$ cat config.mk
export PLATFORM = ihp-sg13g2
export DESIGN_NAME = stress_ramp_ctrl
export DESIGN_NICKNAME = d
export VERILOG_FILES = /design/src/rtl/stress_ramp_ctrl.sv
export SDC_FILE = /design/constraint.sdc
export NUM_CORES = 1
export LEC_CHECK = 0
export ABC_AREA = 1
export ABC_CLOCK_PERIOD_IN_PS = 2780
export BUFFER_PORTS_ARGS = -buffer_cell sg13g2_buf_2
export CAP_MARGIN = 20
export CORE_UTILIZATION = 40
export CTS_CLUSTER_DIAMETER = 120
export CTS_CLUSTER_SIZE = 8
export DETAILED_ROUTE_END_ITERATION = 12
export GPL_ROUTABILITY_DRIVEN = 0
export HOLD_SLACK_MARGIN = 0.08
export PLACE_DENSITY = 0.62
export SLEW_MARGIN = 15
export SYNTH_ARGS = -nofsm -noshare
export SYNTH_HDL_FRONTEND = slang
export SYNTH_SLANG_ARGS = --single-unit
$ cat constraint.sdc
create_clock -name clk -period 2.78 [get_ports clk]
set_input_delay 0.417 -clock clk [delete_from_list [all_inputs] [get_ports clk]]
set_output_delay 0.417 -clock clk [all_outputs]
set_load 0.005 [all_outputs]
$ cat src/rtl/stress_ramp_ctrl.sv
// stress_ramp_ctrl: sequences load-reset hold, toggle-rate ramp up/down and
// steady dwell for logic/BRAM/DSP stress blocks.
// Optional heartbeat watchdog: define STRESS_RAMP_WDOG_EN.
module stress_ramp_ctrl #(
    parameter int unsigned RST_CYCLES   = 16,
    parameter int unsigned STEP         = 5,
    parameter int unsigned DWELL_CYCLES = 1024,
    parameter int unsigned WDOG_CYCLES  = 4096
) (
    input  logic       clk,
    input  logic       rst_n,
    input  logic       start,
    input  logic       stop,
    input  logic [6:0] target_rate,
    input  logic       heartbeat,
    output logic       rst_out,
    output logic [6:0] toggle_rate,
    output logic       busy,
    output logic       at_target,
    output logic       fault
);

    localparam int unsigned HW    = $clog2(RST_CYCLES + 1);
    localparam int unsigned DW    = $clog2(DWELL_CYCLES + 1);
    localparam logic [7:0]  STEP8 = 8'(STEP);
    localparam logic [6:0]  STEP7 = 7'(STEP);
    localparam logic [6:0]  MAX_RATE = 7'd100;

    typedef enum logic [2:0] {
        S_IDLE,
        S_HOLD_RST,
        S_RAMP_UP,
        S_STEADY,
        S_RAMP_DOWN
    } state_e;

    state_e          state_q, state_d;
    logic [6:0]      rate_q, rate_d;
    logic [6:0]      floor_q, floor_d;
    logic [6:0]      target_q, target_d;
    logic [HW-1:0]   hold_q, hold_d;
    logic [DW-1:0]   dwell_q, dwell_d;
    logic            stop_seen_q, stop_seen_d;
    logic            rst_out_q, rst_out_d;
    logic            busy_q, busy_d;
    logic            at_target_q, at_target_d;
    logic            fault_q;
    logic            wdog_trip_c;

    logic [6:0]      eff_tgt_c;
    logic            stop_any_c;
    logic            dwell_done_c;
    logic [7:0]      up_sum_c;
    logic [6:0]      up_next_c;
    logic [6:0]      floor_eff_c;
    logic [7:0]      floor_plus_c;
    logic [6:0]      down_next_c;

    // Effective target, stop request and saturating step arithmetic.
    always_comb begin
        eff_tgt_c    = (target_rate > MAX_RATE) ? MAX_RATE : target_rate;
        stop_any_c   = stop | stop_seen_q;
        dwell_done_c = (dwell_q == DW'(DWELL_CYCLES - 1));
        up_sum_c     = {1'b0, rate_q} + STEP8;
        up_next_c    = (up_sum_c >= {1'b0, target_q}) ? target_q : up_sum_c[6:0];
        floor_eff_c  = stop_any_c ? 7'd0 : floor_q;
        floor_plus_c = {1'b0, floor_eff_c} + STEP8;
        down_next_c  = ({1'b0, rate_q} <= floor_plus_c) ? floor_eff_c : (rate_q - STEP7);
    end

    // Next-state, datapath and registered-output decode.
    always_comb begin
        state_d     = state_q;
        rate_d      = rate_q;
        floor_d     = floor_q;
        target_d    = target_q;
        hold_d      = '0;
        dwell_d     = '0;
        stop_seen_d = stop_seen_q | (stop && (state_q != S_IDLE));

        case (state_q)
            S_IDLE: begin
                if (start && !stop && !fault_q) begin
                    target_d = eff_tgt_c;
                    state_d  = S_HOLD_RST;
                end
            end
            S_HOLD_RST: begin
                if (stop_any_c) begin
                    state_d = S_IDLE;
                end else if (hold_q == HW'(RST_CYCLES - 1)) begin
                    state_d = (target_q == 7'd0) ? S_STEADY : S_RAMP_UP;
                end else begin
                    hold_d = hold_q + HW'(1);
                end
            end
            S_RAMP_UP: begin
                if (stop_any_c) begin
                    floor_d = 7'd0;
                    state_d = S_RAMP_DOWN;
                end else if (dwell_done_c) begin
                    rate_d = up_next_c;
                    if (up_next_c == target_q) begin
                        state_d = S_STEADY;
                    end
                end else begin
                    dwell_d = dwell_q + DW'(1);
                end
            end
            S_STEADY: begin
                target_d = eff_tgt_c;
                if (stop_any_c || wdog_trip_c) begin
                    floor_d = 7'd0;
                    state_d = S_RAMP_DOWN;
                end else if (eff_tgt_c > rate_q) begin
                    state_d = S_RAMP_UP;
                end else if (eff_tgt_c < rate_q) begin
                    floor_d = eff_tgt_c;
                    state_d = S_RAMP_DOWN;
                end
            end
            S_RAMP_DOWN: begin
                floor_d = floor_eff_c;
                if (dwell_done_c) begin
                    rate_d = down_next_c;
                    if (down_next_c == floor_eff_c) begin
                        state_d = (floor_eff_c != 7'd0) ? S_STEADY : S_IDLE;
                    end
                end else begin
                    dwell_d = dwell_q + DW'(1);
                end
            end
            default: begin
                state_d = S_IDLE;
            end
        endcase

        // Leaving to IDLE always parks the rate at zero and forgets the stop.
        if (state_d == S_IDLE) begin
            rate_d      = 7'd0;
            stop_seen_d = 1'b0;
        end

        rst_out_d   = (state_d == S_IDLE) || (state_d == S_HOLD_RST);
        busy_d      = (state_d != S_IDLE);
        at_target_d = (state_d == S_STEADY);
    end

    // State and datapath registers.
    always_ff @(posedge clk or negedge rst_n) begin
        if (!rst_n) begin
            state_q     <= S_IDLE;
            rate_q      <= 7'd0;
            floor_q     <= 7'd0;
            target_q    <= 7'd0;
            hold_q      <= '0;
            dwell_q     <= '0;
            stop_seen_q <= 1'b0;
            rst_out_q   <= 1'b1;
            busy_q      <= 1'b0;
            at_target_q <= 1'b0;
        end else begin
            state_q     <= state_d;
            rate_q      <= rate_d;
            floor_q     <= floor_d;
            target_q    <= target_d;
            hold_q      <= hold_d;
            dwell_q     <= dwell_d;
            stop_seen_q <= stop_seen_d;
            rst_out_q   <= rst_out_d;
            busy_q      <= busy_d;
            at_target_q <= at_target_d;
        end
    end

`ifdef STRESS_RAMP_WDOG_EN
    localparam int unsigned WD_W = $clog2(WDOG_CYCLES + 1);

    logic            hb_q;
    logic [WD_W-1:0] wdog_q;
    logic            hb_edge_c;

    // Heartbeat edge detect and STEADY-only timeout compare.
    always_comb begin
        hb_edge_c   = heartbeat ^ hb_q;
        wdog_trip_c = (state_q == S_STEADY) && !hb_edge_c &&
                      (wdog_q == WD_W'(WDOG_CYCLES - 1));
    end

    // Watchdog counter and sticky fault flag.
    always_ff @(posedge clk or negedge rst_n) begin
        if (!rst_n) begin
            hb_q    <= 1'b0;
            wdog_q  <= '0;
            fault_q <= 1'b0;
        end else begin
            hb_q <= heartbeat;
            if ((state_q != S_STEADY) || hb_edge_c) begin
                wdog_q <= '0;
            end else if (!wdog_trip_c) begin
                wdog_q <= wdog_q + WD_W'(1);
            end
            fault_q <= fault_q | wdog_trip_c;
        end
    end
`else
    logic unused_hb;

    // No watchdog: heartbeat is ignored and fault is tied low.
    assign unused_hb   = heartbeat ^ (WDOG_CYCLES == 0);
    assign wdog_trip_c = 1'b0;
    assign fault_q     = 1'b0;
`endif

    assign rst_out     = rst_out_q;
    assign toggle_rate = rate_q;
    assign busy        = busy_q;
    assign at_target   = at_target_q;
    assign fault       = fault_q;

endmodule
### Word level (Yosys, flattened, before mapping)

Cells that the tools add are included.

* shift operators: 0
* multiplexer cells: 36
* div/mod/pow operators: 0
* add/subtract/negate cells: 5
* reduce and logical (&&, ||, !) cells: 17
* bitwise gates (word level): 2
* equal/unequal tests: 16
* magnitude comparators: 5
* $mul: 0

Operators with widths (number)
* two-way mux 7 bit: 12
* one-hot mux 7 bit (2 select lines): 3
* two-way mux 3 bit: 11
* two-way mux 11 bit: 2
* one-hot mux 11 bit (2 select lines): 1
* adder 7 x 3 -> 8 bit, second input constant: 2
* two-way mux 5 bit: 3
* inequality test 3 bit, second input constant: 5
* one-hot mux 3 bit (5 select lines): 1
* equality test 7 bit: 2
* nonzero test 3 bit: 4
* adder 11 x 1 -> 11 bit, second input constant: 1
* equality test 11 x 10 -> 1 bit, second input constant: 1
* equality test 3 x 2 -> 1 bit, second input constant: 3
* >= comparator 8 x 7 -> 1 bit: 1
* <= comparator 7 x 8 -> 1 bit: 1
* greater-than comparator 7 bit: 1
* greater-than comparator 7 bit, second input constant: 1
* logical NOT 7 bit: 1
* less-than comparator 7 bit: 1
* nonzero test 7 bit: 1
* subtractor 7 x 3 -> 7 bit, second input constant: 1
* equality test 3 x 1 -> 1 bit, second input constant: 2
* logical NOT 3 bit: 2
* 15 further kinds: 18

* bits in writable memories: 0
* input port bits: 12
* bits in read-only memories: 0
* latch bits: 0
* memories: 0
* bits in registers: 44

### Logic depth before layout (Yosys ltp)

Gate-level depths: netlist of run 1.

* depth in word-level cells: 12
* mapped depth: 20
* gate-level depth less buffers: 20

### Least setup slack after synthesis of run 1

Ideal clock, no wire load.

* path kind: input to register
* from: in stop
* to: reg rate_q[1] (netlist: toggle_rate[1])
* required time: 2.660 ns
* buffers on the path: 0
* data arrival time: 1.701 ns
* cell stages on the path: 18
* path slack: 0.959 ns
* library setup time: 0.120 ns
* cells stage by stage: nor2_2 > nand3_1 > nand2_2 > nand3_1 > nand2_1 > nand2_2 > a21oi_1 > nand2_1 > nand2_2 > nand3_1 > nand2_1 > nand2_2 > nor2_2 > nand2_2 > nand2_2 > nand2_2 > nand2_1 > nand2_1

* cells in the longest elaborated chain, start to end: 12
* elaborated cells between the ends (all ways): 26

Ends and longest elaborated chain
* start: declaration: RTL line 13 `input logic stop,`
* bitwise OR 1 bit: RTL line 62 `stop_any_c = stop | stop_seen_q;`
* two-way mux 7 bit
* adder 7 x 3 -> 8 bit: RTL line 67 `floor_plus_c = {1'b0, floor_eff_c} + STEP8;`
* <= comparator 7 x 8 -> 1 bit: RTL line 68 `down_next_c = ({1'b0, rate_q} <= floor_plus_c) ? floor_eff_c : (rate_q - STEP7);`
* two-way mux 7 bit: RTL line 68
* equality test 7 bit: RTL line 126 `if (down_next_c == floor_eff_c) begin`
* two-way mux 3 bit: RTL line 126
* two-way mux 3 bit: RTL line 124 `if (dwell_done_c) begin`
* one-hot mux 3 bit (5 select lines) *: RTL line 81 `case (state_q)`
* named net state_d[2]: RTL line 37 `state_e state_q, state_d;`
* logical NOT 3 bit *: RTL line 139 `if (state_d == S_IDLE) begin`
* inequality test 3 bit (no line) / nonzero test 3 bit (equally long branches)
* AND reduction 4 bit (no line)
* end signal: assignment: RTL line 164 `rate_q <= rate_d;`
* end: declaration: RTL line 38 `logic [6:0] rate_q, rate_d;`

Mark *: on every way through the listed nets, which the timed path passes. The rest lies on a longest branch. The select of a mux whose other input is x is not followed.
A chain may end at the register's enable or synchronous reset.

### Worst setup path in the final report of run 1

* from: in stop
* to: reg rate_q[3] (netlist: toggle_rate[3])

* cells in the longest elaborated chain, start to end: 12
* elaborated cells between the ends (all ways): 26

Ends and longest elaborated chain (RTL line)
* bitwise OR 1 bit: 62
* two-way mux 7 bit
* adder 7 x 3 -> 8 bit: 67
* <= comparator 7 x 8 -> 1 bit: 68
* two-way mux 7 bit: 68
* equality test 7 bit: 126
* two-way mux 3 bit: 126
* two-way mux 3 bit: 124
* one-hot mux 3 bit (5 select lines): 81
* logical NOT 3 bit: 139
* inequality test 3 bit (no line) / nonzero test 3 bit (equally long branches)
* AND reduction 4 bit (no line)

Parallel ways exist; a longest one is shown, timed or not. The select of a mux whose other input is x is not followed.

==> results of run 1 <==
sequential cells by signal, indices dropped and copies added (netlist names):
register / flops
at_target: 1
busy: 1
dwell_q: 11
floor_q: 7
hold_q: 5
rst_out: 1
state_q: 3
stop_seen_q: 1
target_q: 7
toggle_rate: 7
area by class of cell:
type / count / share of cell area [%]
clock buffers: 9 / 2.31
clock inverters: 4 / 0.385
inverters: 53 / 5.17
multi-input cells: 318 / 48.4
flip-flops and latches: 44 / 38.1
tie cells: 1 / 0.128
repair buffers: 38 / 5.52
layer usage:
layer	vias to the layer above	GRT usage [%]	routed length, um
Metal5	-	0	0
Metal4	0	0	417
Metal3	67	11.2	4730
Metal2	1236	15.7	5020
Metal1	1486	-	-
kinds of logic (layout without fill, tap and decap cells):
family,count (synthesis),in the layout
and+or+nand+nor,261,261
other,1,1
buffers and inverters,61,104
DFF,44,44
AOI/OAI and AO/OA,52,52
xor gates and xnor gates,5,5
power groups by stage:
| stage | clock network (W) | logic (W) | registers, W |
|---|---|---|---|
| 5_1_grt | 0.000308 | 0.000165 | 0.000920 |
| 4_1_cts | 0.000279 | 0.000145 | 0.000918 |
| 3_5_place_dp | 0 | 0.000144 | 0.000930 |
| 6_report | 0.000269 | 0.000144 | 0.000919 |
| 2_1_floorplan | 0 | 0.0000997 | 0.000924 |
| 3_3_place_gp | 0 | 0.000143 | 0.000928 |
worst max-delay path: stages:
cell and delay (ns):
buf_2 0.07, nor2_2 0.13, buf_1 0.21, inv_2 0.08, nor2b_2 0.09, inv_1 0.08, nand2_1 0.06, nand2_2 0.05
a21oi_1 0.07, nand2_1 0.08, nand2_2 0.05, buf_1 0.14, nand2_1 0.22, nand2_1 0.07, nand2_1 0.05, o21ai_1 0.10
nand4_1 0.13, nand2_1 0.06
how the worst max path moves through the flow:
stage | startpoint | depth (start not counted) | slack [ns] | end
2_1_floorplan | stop | 18 | 0.96 | toggle_rate[1]
3_3_place_gp | stop | 18 | 0.51 | toggle_rate[3]
3_5_place_dp | stop | 18 | 0.50 | toggle_rate[3]
4_1_cts | toggle_rate[2] | 16 | 0.72 | toggle_rate[3]
5_1_grt | stop | 18 | 0.47 | toggle_rate[5]
6_report | stop | 18 | 0.71 | toggle_rate[3]
synth_stat cells (all sizes together):
| library cell | instances |
|---|---|
| nor2b | 10 |
| o21ai | 22 |
| inv | 53 |
| tielo | 1 |
| nor4 | 1 |
| dfrbpq | 44 |
| a21o | 1 |
| xnor2 | 5 |
| nor3 | 22 |
| nand4 | 12 |
| nand3b | 1 |
| buf | 8 |
| nand2b | 5 |
| a21oi | 19 |
| nand2 | 125 |
| nand3 | 33 |
| nor2 | 52 |
| a22oi | 10 |
per-stage QoR:
stage | setup slack [ns] | total power (W) | hold WS, ns | cells
floorplan | 0.959 | 0.00102 | 0.246 | 424
global placement | 0.506 | 0.00107 | 0.262 | 454
detailed placement | 0.500 | 0.00107 | 0.262 | 454
CTS | 0.725 | 0.00134 | 0.275 | 467
global route | 0.467 | 0.00139 | 0.285 | 467
finish | 0.715 | 0.00133 | 0.271 | 467
cells in the final DEF, fill, tap and decap left out:
cell	netlist	final
nand2_1	109	109
inv_1	51	55
nor2_1	48	48
dfrbpq_1	44	44
nand3_1	33	33
o21ai_1	22	22
nor3_1	22	22
buf_2	1	20
a21oi_1	18	18
buf_1	6	18
nand2_2	16	16
nand4_1	12	12
a22oi_1	10	10
buf_4	0	9
nor2b_2	5	5
nor2b_1	5	5
nand2b_1	5	5
xnor2_1	5	5
nor2_2	4	4
inv_2	2	2
nor4_1	1	1
a21o_1	1	1
a21oi_2	1	1
nand3b_1	1	1
tielo	1	1
==> impl_metrics.py, run 1 <==
metrics = {
    "run": {
        "cap_violations": 0,
    },
    "timing": {
        "worst_slew_pin_slew_ns": 0.323,
        "drv_fanout": 0,
        "relSlewSlack_pct": 87.1,
        "setup_viol": 0,
        "min_period_ns": 2.07,
        "clock_skew_ns": 0.00638,
        "tns_ns": 0,
        "finalHoldViolCount": 0,
        "rsz0062_at_grt": "false",
        "period_share_pct": 74.3,
        "maxSlewViolCount": 0,
        "timing.fmax_mhz": 484,
    },
    "clocking": {
        "cts_setup_buffers": 0,
        "cts_inserted_buffers": 9,
        "cts_tree": "built",
        "clock-sinks": 44,
        "clockBufferDepth": 2,
        "cts_hold_buf": 0,
        "post_cts_resize_count": 0,
        "clkTransAtPathRegs_ns": 0.04,
        "htreeDepth": 3,
        "cts-root-buf": "buf_4",
        "clk_latency_ns": 0.23,
    },
    "power": {
        "p_switching_w": 0.000258,
        "comb_power_share_pct": 10.8,
        "p_leak_nw": 438,
        "pwr_density_cell_nw_per_um2": 235,
        "clkPwrFrac_pct": 20.2,
        "seqPwrFrac_pct": 69.0,
        "swShare_pct": 19.3,
        "internal_power_w": 0.00107,
        "ir_drop_mv": 2.50,
    },
    "synthesis": {
        "avgSynthCellArea_um2": 12.4,
        "netlist.area_leader.share_pct": 40.9,
        "synthSimpleGateAreaFrac_pct": 41.1,
        "synth_mux_area_share_pct": 0,
        "synth_top_area_cell": "dfrbpq_1",
        "seq_area_frac_synth_pct": 40.9,
        "synth_compound_area_share_pct": 9.47,
        "syn_nets": 436,
        "synth_comb_area_leader": "simple AND/OR/NAND/NOR gates",
        "ys_ff_latch": 44,
        "synth_xor_area_share_pct": 1.38,
        "ys_warn_count": 1,
        "syn_area_um2": 5270,
        "ys_types": 25,
        "syn-instance-count": 424,
        "synth_area_leaders": "dfrbpq_1, nand2_1, nor2_1",
    },
    "floorplan": {
        "die_h_um": 150,
        "fp.dieW_um": 150,
        "coreArea_um2": 12500,
        "std_cell_rows": 29,
        "die_area_um2": 22400,
        "initial_utilization_pct": 42.1,
        "ioPinCount": 23,
        "tapCellCount": 0,
    },
    "hold_path": {
        "min_path_cells": 1,
        "holdCritPathClass": "flip-flop to flip-flop",
        "whs_endpoint": "hold_q[0]",
        "min-delay-start": "hold_q[0]",
    },
    "detailed_routing": {
        "antenna_left": 0,
        "num_vias": 2789,
        "drc": 0,
        "drt_iter0_drc": 142,
        "first_pass_iters": 4,
        "wirelength_um": 10200,
        "wl_per_cell_um": 21.8,
        "drt-vias-per-instance": 5.97,
    },
    "critical_path": {
        "r2r_start": "toggle_rate[0]",
        "crit_fanout": 8,
        "reg2reg_depth": 16,
        "reg2reg_slack_ns": 0.75,
        "critical_path.startpoint_type": "input pin",
        "worstPathArrival_ns": 2.17,
        "reg2reg_to": "toggle_rate[1]",
        "cp.required_ns": 2.89,
        "cp-end-kind": "flip-flop",
        "critPathKind": "input pin to flip-flop",
    },
    "layout": {
        "register_area_um2": 2160,
        "syn2layout_area_growth_pct": 7.37,
        "fin_util_pct": 45.2,
        "final_cell_area_um2": 5660,
        "multiInputGateArea_um2": 2740,
        "drive_gt1_share_pct": 12.2,
        "final_nets": 477,
        "num_antenna_cells": 0,
        "nFillCells": 824,
    },
    "global_route": {
        "grt_usage_pct": 6.60,
        "grt.overflow.total": 0,
        "first_global_vias": 2817,
        "grt_max_degree": 9,
        "antenna_found_initial": 0,
        "grt_pass1_wl_um": 16900,
    },
    "placed_design": {
        "hpwl_um": 8080,
        "place_area_um2": 5500,
        "port_buffers": 20,
    },
    "status": {
        "status": "complete, no violations",
    },
}
Power figures use the tool's default switching activity.
==> run 2, diff against run 1 <==
- ABC_CLOCK_PERIOD_IN_PS: 2780 -> 2000
- clock period: 2.78 -> 2 ns (I/O delays scaled with it)
==> run 2 against run 1 <==
Effect of this change:
- via count increased by 3.8%
- clock power increased by 43%
- sequential cell count unchanged
- setup slack got worse by 0.50 ns
- non-clock buffer count increased by 28
- cell count increased by 6.0%
- critical endpoint is now toggle_rate[4]
==> impl_metrics.py, run 2 (same netlist as run 1, synthesis figures left out) <==
metrics = {
    "critical_path": {
        "reg2reg_depth": 17,
        "reg2reg_to": "toggle_rate[4]",
        "crit_fanout": 8,
        "cp-end-kind": "flip-flop",
        "critPathKind": "flip-flop to flip-flop",
        "crit_start": "toggle_rate[6]",
        "cp.required_ns": 2.11,
        "r2r_start": "toggle_rate[6]",
        "crit_end": "toggle_rate[4]",
        "reg2reg_slack_ns": 0.21,
        "worstPathArrival_ns": 1.90,
        "critical_path.startpoint_type": "flip-flop",
    },
    "timing": {
        "timing.fmax_mhz": 560,
        "clock_skew_ns": 0.00966,
        "setup_viol": 0,
        "worst_slew_pin_slew_ns": 0.274,
        "rsz0062_at_grt": "false",
        "finalHoldViolCount": 0,
        "tns_ns": 0,
        "relSlewSlack_pct": 89.1,
        "min_period_ns": 1.79,
        "drv_fanout": 0,
        "maxSlewViolCount": 0,
        "period_share_pct": 89.3,
    },
    "power": {
        "internal_power_w": 0.00150,
        "pwr_density_cell_nw_per_um2": 317,
        "p_switching_w": 0.000369,
        "swShare_pct": 19.8,
        "clkPwrFrac_pct": 20.6,
        "total_power_w": 0.00187,
        "seqPwrFrac_pct": 68.3,
        "comb_power_share_pct": 11.1,
        "p_leak_nw": 428,
        "ir_drop_mv": 5.56,
    },
    "global_route": {
        "grt_pass1_wl_um": 17400,
        "grt_max_degree": 9,
        "grt.overflow.total": 0,
        "antenna_found_initial": 0,
        "first_global_vias": 2940,
        "grt_usage_pct": 6.82,
    },
    "run": {
        "cap_violations": 0,
    },
    "floorplan": {
        "initial_utilization_pct": 42.1,
        "fp.dieW_um": 150,
        "die_area_um2": 22400,
        "coreArea_um2": 12500,
        "die_h_um": 150,
        "tapCellCount": 0,
        "std_cell_rows": 29,
        "ioPinCount": 23,
    },
    "clocking": {
        "cts-root-buf": "buf_4",
        "cts_hold_buf": 0,
        "htreeDepth": 3,
        "clock-sinks": 44,
        "cts_inserted_buffers": 9,
        "clockBufferDepth": 2,
        "clkTransAtPathRegs_ns": 0.05,
        "clk_latency_ns": 0.24,
        "cts_tree": "built",
    },
    "layout": {
        "drive_gt1_share_pct": 12.7,
        "syn2layout_area_growth_pct": 11.6,
        "num_antenna_cells": 0,
        "regMostFlops": "dwell_q",
        "final_cell_mix": "nand2_1, inv_1, nor2_1, dfrbpq_1, buf_1",
        "final_nets": 505,
        "largest_reg_flops": 11,
        "final_common_cell": "nand2_1",
    },
    "detailed_routing": {
        "metal3WireLength_um": 4880,
        "drt-metal2-wl_um": 5620,
        "drc": 0,
        "wl_per_cell_um": 21.6,
        "drt_iter0_drc": 189,
        "first_pass_iters": 4,
        "num_vias": 2896,
        "antenna_left": 0,
        "drt-vias-per-instance": 5.85,
        "routed-wl-metal4_um": 207,
        "wirelength_um": 10700,
    },
    "status": {
        "status": "complete, no violations",
    },
    "placed_design": {
        "hpwl_um": 8470,
        "port_buffers": 20,
    },
    "hold_path": {
        "holdCritPathClass": "flip-flop to flip-flop",
    },
}
==> run 2: changes by cell type in the layout (fill, tap and decap cells not counted), sizes merged <==
cell  before  now
buf       47   75
==> run 2: area by class of cell <==
type / count / area (um2)
multi-input combinational: 318 / 2740
sequential: 44 / 2160
clock inverter: 4 / 21.8
timing repair buffer: 66 / 528
fill: 809 / 6640
clock buffer: 9 / 131
inverter: 53 / 292
tie: 1 / 7.26
==> run 2: worst min-delay path by stage <==
| stage | start | end | depth (start not counted) |
|---|---|---|---|
| 2_1_floorplan | dwell_q[0] | dwell_q[0] | 1 |
| 6_report | hold_q[0] | hold_q[0] | 1 |
| 3_5_place_dp | dwell_q[0] | dwell_q[0] | 1 |
| 5_1_grt | target_rate[6] | target_q[6] | 3 |
| 3_3_place_gp | hold_q[0] | hold_q[0] | 1 |
| 4_1_cts | dwell_q[0] | dwell_q[0] | 1 |
==> run 2: stage by stage <==
stage / hold slack (ns) / instances / area [um2] / util (%) / worst slack, ns
final: 0.273 / 495 / 5880 / 46.9 / 0.214
after global routing: 0.297 / 495 / 5880 / 46.9 / 0.00533
after CTS: 0.278 / 493 / 5860 / 46.8 / 0.183
after detailed placement: 0.265 / 480 / 5700 / 45.6 / 0.0431
after global placement: 0.262 / 480 / 5700 / 45.6 / 0.0717
after floorplan: 0.246 / 424 / 5270 / - / 0.296
==> run 2: metal layers <==
metal | up-vias | share of wire, % | track usage (%)
Metal2 | 1288 | 52 | 16.4
Metal3 | 56 | 46 | 11.3
Metal4 | 0 | 1.9 | 0.0411
Metal5 | - | 0 | 0
Metal1 | 1552 | - | -
==> run 2: timing repair <==
| item | in CTS | in global routing |
|---|---|---|
| setup buffers | 0 | 2 |
| resized for setup | 0 | 2 |
| endpoints found under the setup margin | 0 | 7 |
==> run 2: critical path: stages (launching register included) <==
cell      delay, ns
dfrbpq_1       0.27
inv_1          0.08
nand2_1        0.04
o21ai_1        0.09
nor2_1         0.08
nand2b_1       0.08
nor2_1         0.08
nand2_1        0.07
nor2_1         0.15
nand3_1        0.12
nand3_1        0.06
a21oi_1        0.08
nand2_2        0.06
nor2_2         0.04
nand2_2        0.04
buf_2          0.13
nand4_1        0.14
nand2_1        0.06
==> run 2: power groups by stage <==
| stage | registers [W] | logic, W | clock network [W] |
|---|---|---|---|
| after detailed placement | 0.00129 | 0.000206 | 0 |
| final | 0.00127 | 0.000207 | 0.000385 |
| after global routing | 0.00128 | 0.000235 | 0.000428 |
| after CTS | 0.00127 | 0.000208 | 0.000398 |
| after floorplan | 0.00128 | 0.000139 | 0 |
| after global placement | 0.00129 | 0.000205 | 0 |
==> run 3, diff against run 2 <==
- ABC_AREA: 1 -> not set
- CORE_MARGIN: not set -> 20
==> run 3 against run 2 <==
Effect of this change:
- critical path depth down 7
- global-route usage decreased by 0.41 points
- clock skew decreased by 0.0016 ns
- synthesized cell count grew 2.8%
- register-to-register slack worse by 0.08 ns
- routed wire length up 13%
- area after synthesis rose by 11%
- design area increased by 6.2%
- hold slack better by 0.011 ns
- largest power group unchanged
- sequential share of layout area shrank 2.1 points
==> impl_metrics.py, run 3 <==
metrics = {
    "global_route": {
        "grt_pass1_wl_um": 19000,
        "antenna_found_initial": 0,
        "grt_usage_pct": 6.41,
        "grt_max_degree": 9,
        "first_global_vias": 2984,
        "grt.overflow.total": 0,
    },
    "synthesis": {
        "ys_ff_latch": 44,
        "yosysMostFrequentCell": "nor2_1",
        "netlist.area_leader.share_pct": 36.9,
        "synth_area_leaders": "dfrbpq_1, o21ai_1, nor2_1",
        "avgSynthCellArea_um2": 13.4,
        "syn_nets": 448,
        "seq_area_frac_synth_pct": 36.9,
        "syn_area_um2": 5850,
        "synthFlopType": "dfrbpq_1",
        "ys_warn_count": 1,
        "syn-instance-count": 436,
        "synth_top_area_cell": "dfrbpq_1",
        "ys_types": 33,
        "synth_common_cells": "nor2_1, nand2_1, dfrbpq_1, o21ai_1, a21oi_1",
    },
    "timing": {
        "drv_fanout": 0,
        "min_period_ns": 1.87,
        "setup_viol": 0,
        "finalHoldViolCount": 0,
        "period_share_pct": 93.5,
        "tns_ns": 0,
        "timing.fmax_mhz": 535,
        "relSlewSlack_pct": 85.9,
        "rsz0062_at_grt": "false",
        "maxSlewViolCount": 0,
        "clock_skew_ns": 0.00802,
        "worst_slew_pin_slew_ns": 0.352,
    },
    "floorplan": {
        "ioPinCount": 23,
        "tapCellCount": 0,
        "die_area_um2": 25900,
        "coreArea_um2": 14100,
        "initial_utilization_pct": 41.4,
        "die_h_um": 161,
        "std_cell_rows": 31,
        "fp.dieW_um": 161,
    },
    "layout": {
        "final_common_cell": "nor2_1",
        "num_antenna_cells": 0,
        "register_area_um2": 2160,
        "nFillCells": 904,
        "multiInputGateArea_um2": 3210,
        "syn2layout_area_growth_pct": 6.77,
        "final_cell_area_um2": 6240,
        "final_cell_mix": "nor2_1, nand2_1, o21ai_1, dfrbpq_1, buf_1",
        "final_cells": 484,
        "largest_reg_flops": 11,
        "fin_util_pct": 44.2,
        "regMostFlops": "dwell_q",
        "final_nets": 494,
        "drive_gt1_share_pct": 9.30,
    },
    "clocking": {
        "clk_latency_ns": 0.24,
        "clock-sinks": 44,
        "cts_hold_buf": 0,
        "cts_inserted_buffers": 9,
        "clkTransAtPathRegs_ns": 0.05,
        "htreeDepth": 3,
        "clockBufferDepth": 2,
        "cts-root-buf": "buf_4",
        "cts_tree": "built",
    },
    "hold_path": {
        "holdCritPathClass": "flip-flop to flip-flop",
        "min_path_cells": 2,
    },
    "detailed_routing": {
        "metal3WireLength_um": 5340,
        "drt-metal2-wl_um": 6230,
        "maxUsedRoutingLayer": "Metal4",
        "drc": 0,
        "first_pass_iters": 4,
        "drt_iter0_drc": 146,
        "wirelength_um": 12100,
        "wl_per_cell_um": 25.0,
        "antenna_left": 0,
        "routed-wl-metal4_um": 506,
        "drt-vias-per-instance": 6.31,
        "num_vias": 3052,
    },
    "critical_path": {
        "reg2reg_slack_ns": 0.13,
        "worstPathArrival_ns": 1.95,
        "cp-end-kind": "flip-flop",
        "critPathKind": "flip-flop to flip-flop",
        "critical_path.startpoint_type": "flip-flop",
        "crit_fanout": 8,
        "reg2reg_depth": 10,
        "cp.required_ns": 2.08,
    },
    "placed_design": {
        "port_buffers": 20,
        "place_area_um2": 6080,
        "hpwl_um": 9590,
        "place_inst": 470,
    },
    "power": {
        "p_leak_nw": 508,
        "ir_drop_mv": 5.70,
        "total_power_w": 0.00191,
        "pwr_density_cell_nw_per_um2": 306,
    },
    "status": {
        "status": "complete, no violations",
    },
    "run": {
        "cap_violations": 0,
    },
}
run 3: critical path, cell delays in order (launching register included):
cell,delay [ns]
dfrbpq_1,0.26
nand2b_1,0.11
a221oi_1,0.14
a21oi_1,0.10
or3_1,0.16
a221oi_1,0.30
o21ai_1,0.11
buf_2,0.14
mux2_1,0.17
a22oi_1,0.07
a221oi_1,0.15
run 3: cell families (layout without fill, tap and decap cells):
logic type,Yosys count,after routing,synth area share (%)
simple gates,205,205,30.1
compound gates,98,98,17.1
buf+inv,59,107,8.16
flops,44,44,36.9
xor+xnor,22,22,5.46
mux,7,7,2.17
other cells,1,1,0.124
run 3: final cells by class:
cell class,instances,area share (%)
Multi-Input combinational cell,332,51.4
Clock inverter,4,0.349
Clock buffer,9,2.09
Inverter,21,1.86
Sequential cell,44,34.6
Tie cell,1,0.116
Timing Repair Buffer,73,9.62
run 3: worst paths after layout:
check / from / to
max reg2reg: floor_q[0] / toggle_rate[5]
min: hold_q[4] / hold_q[4]
min in group asynchronous: rst_n / dwell_q[4]
max in group asynchronous: rst_n / floor_q[4]
min reg2reg: hold_q[4] / hold_q[4]
max: floor_q[0] / toggle_rate[5]
run 3: routing by layer:
metal	vias to the layer above	track usage [%]
Metal1	1608	-
Metal2	1369	15.9
Metal3	75	10.3
Metal4	0	0.123
Metal5	-	0
run 3: power by group:
part           switching (W)  total, W  internal (W)
Sequential         0.0000464   0.00130       0.00125
Combinational       0.000139  0.000239      0.000100
Clock               0.000202  0.000374      0.000171
run 3: stage by stage:
step / hold WS, ns / setup slack (ns)
2_1_floorplan: 0.256 / 0.291
3_3_place_gp: 0.266 / 0.0871
3_5_place_dp: 0.272 / 0.0272
4_1_cts: 0.286 / 0.0298
5_1_grt: 0.281 / 0.00615
6_report: 0.285 / 0.130
run 3: what timing repair did:
item | in CTS | in global routing
setup buffers | 0 | 1
resized for setup | 0 | 2
endpoints found under the setup margin | 0 | 8
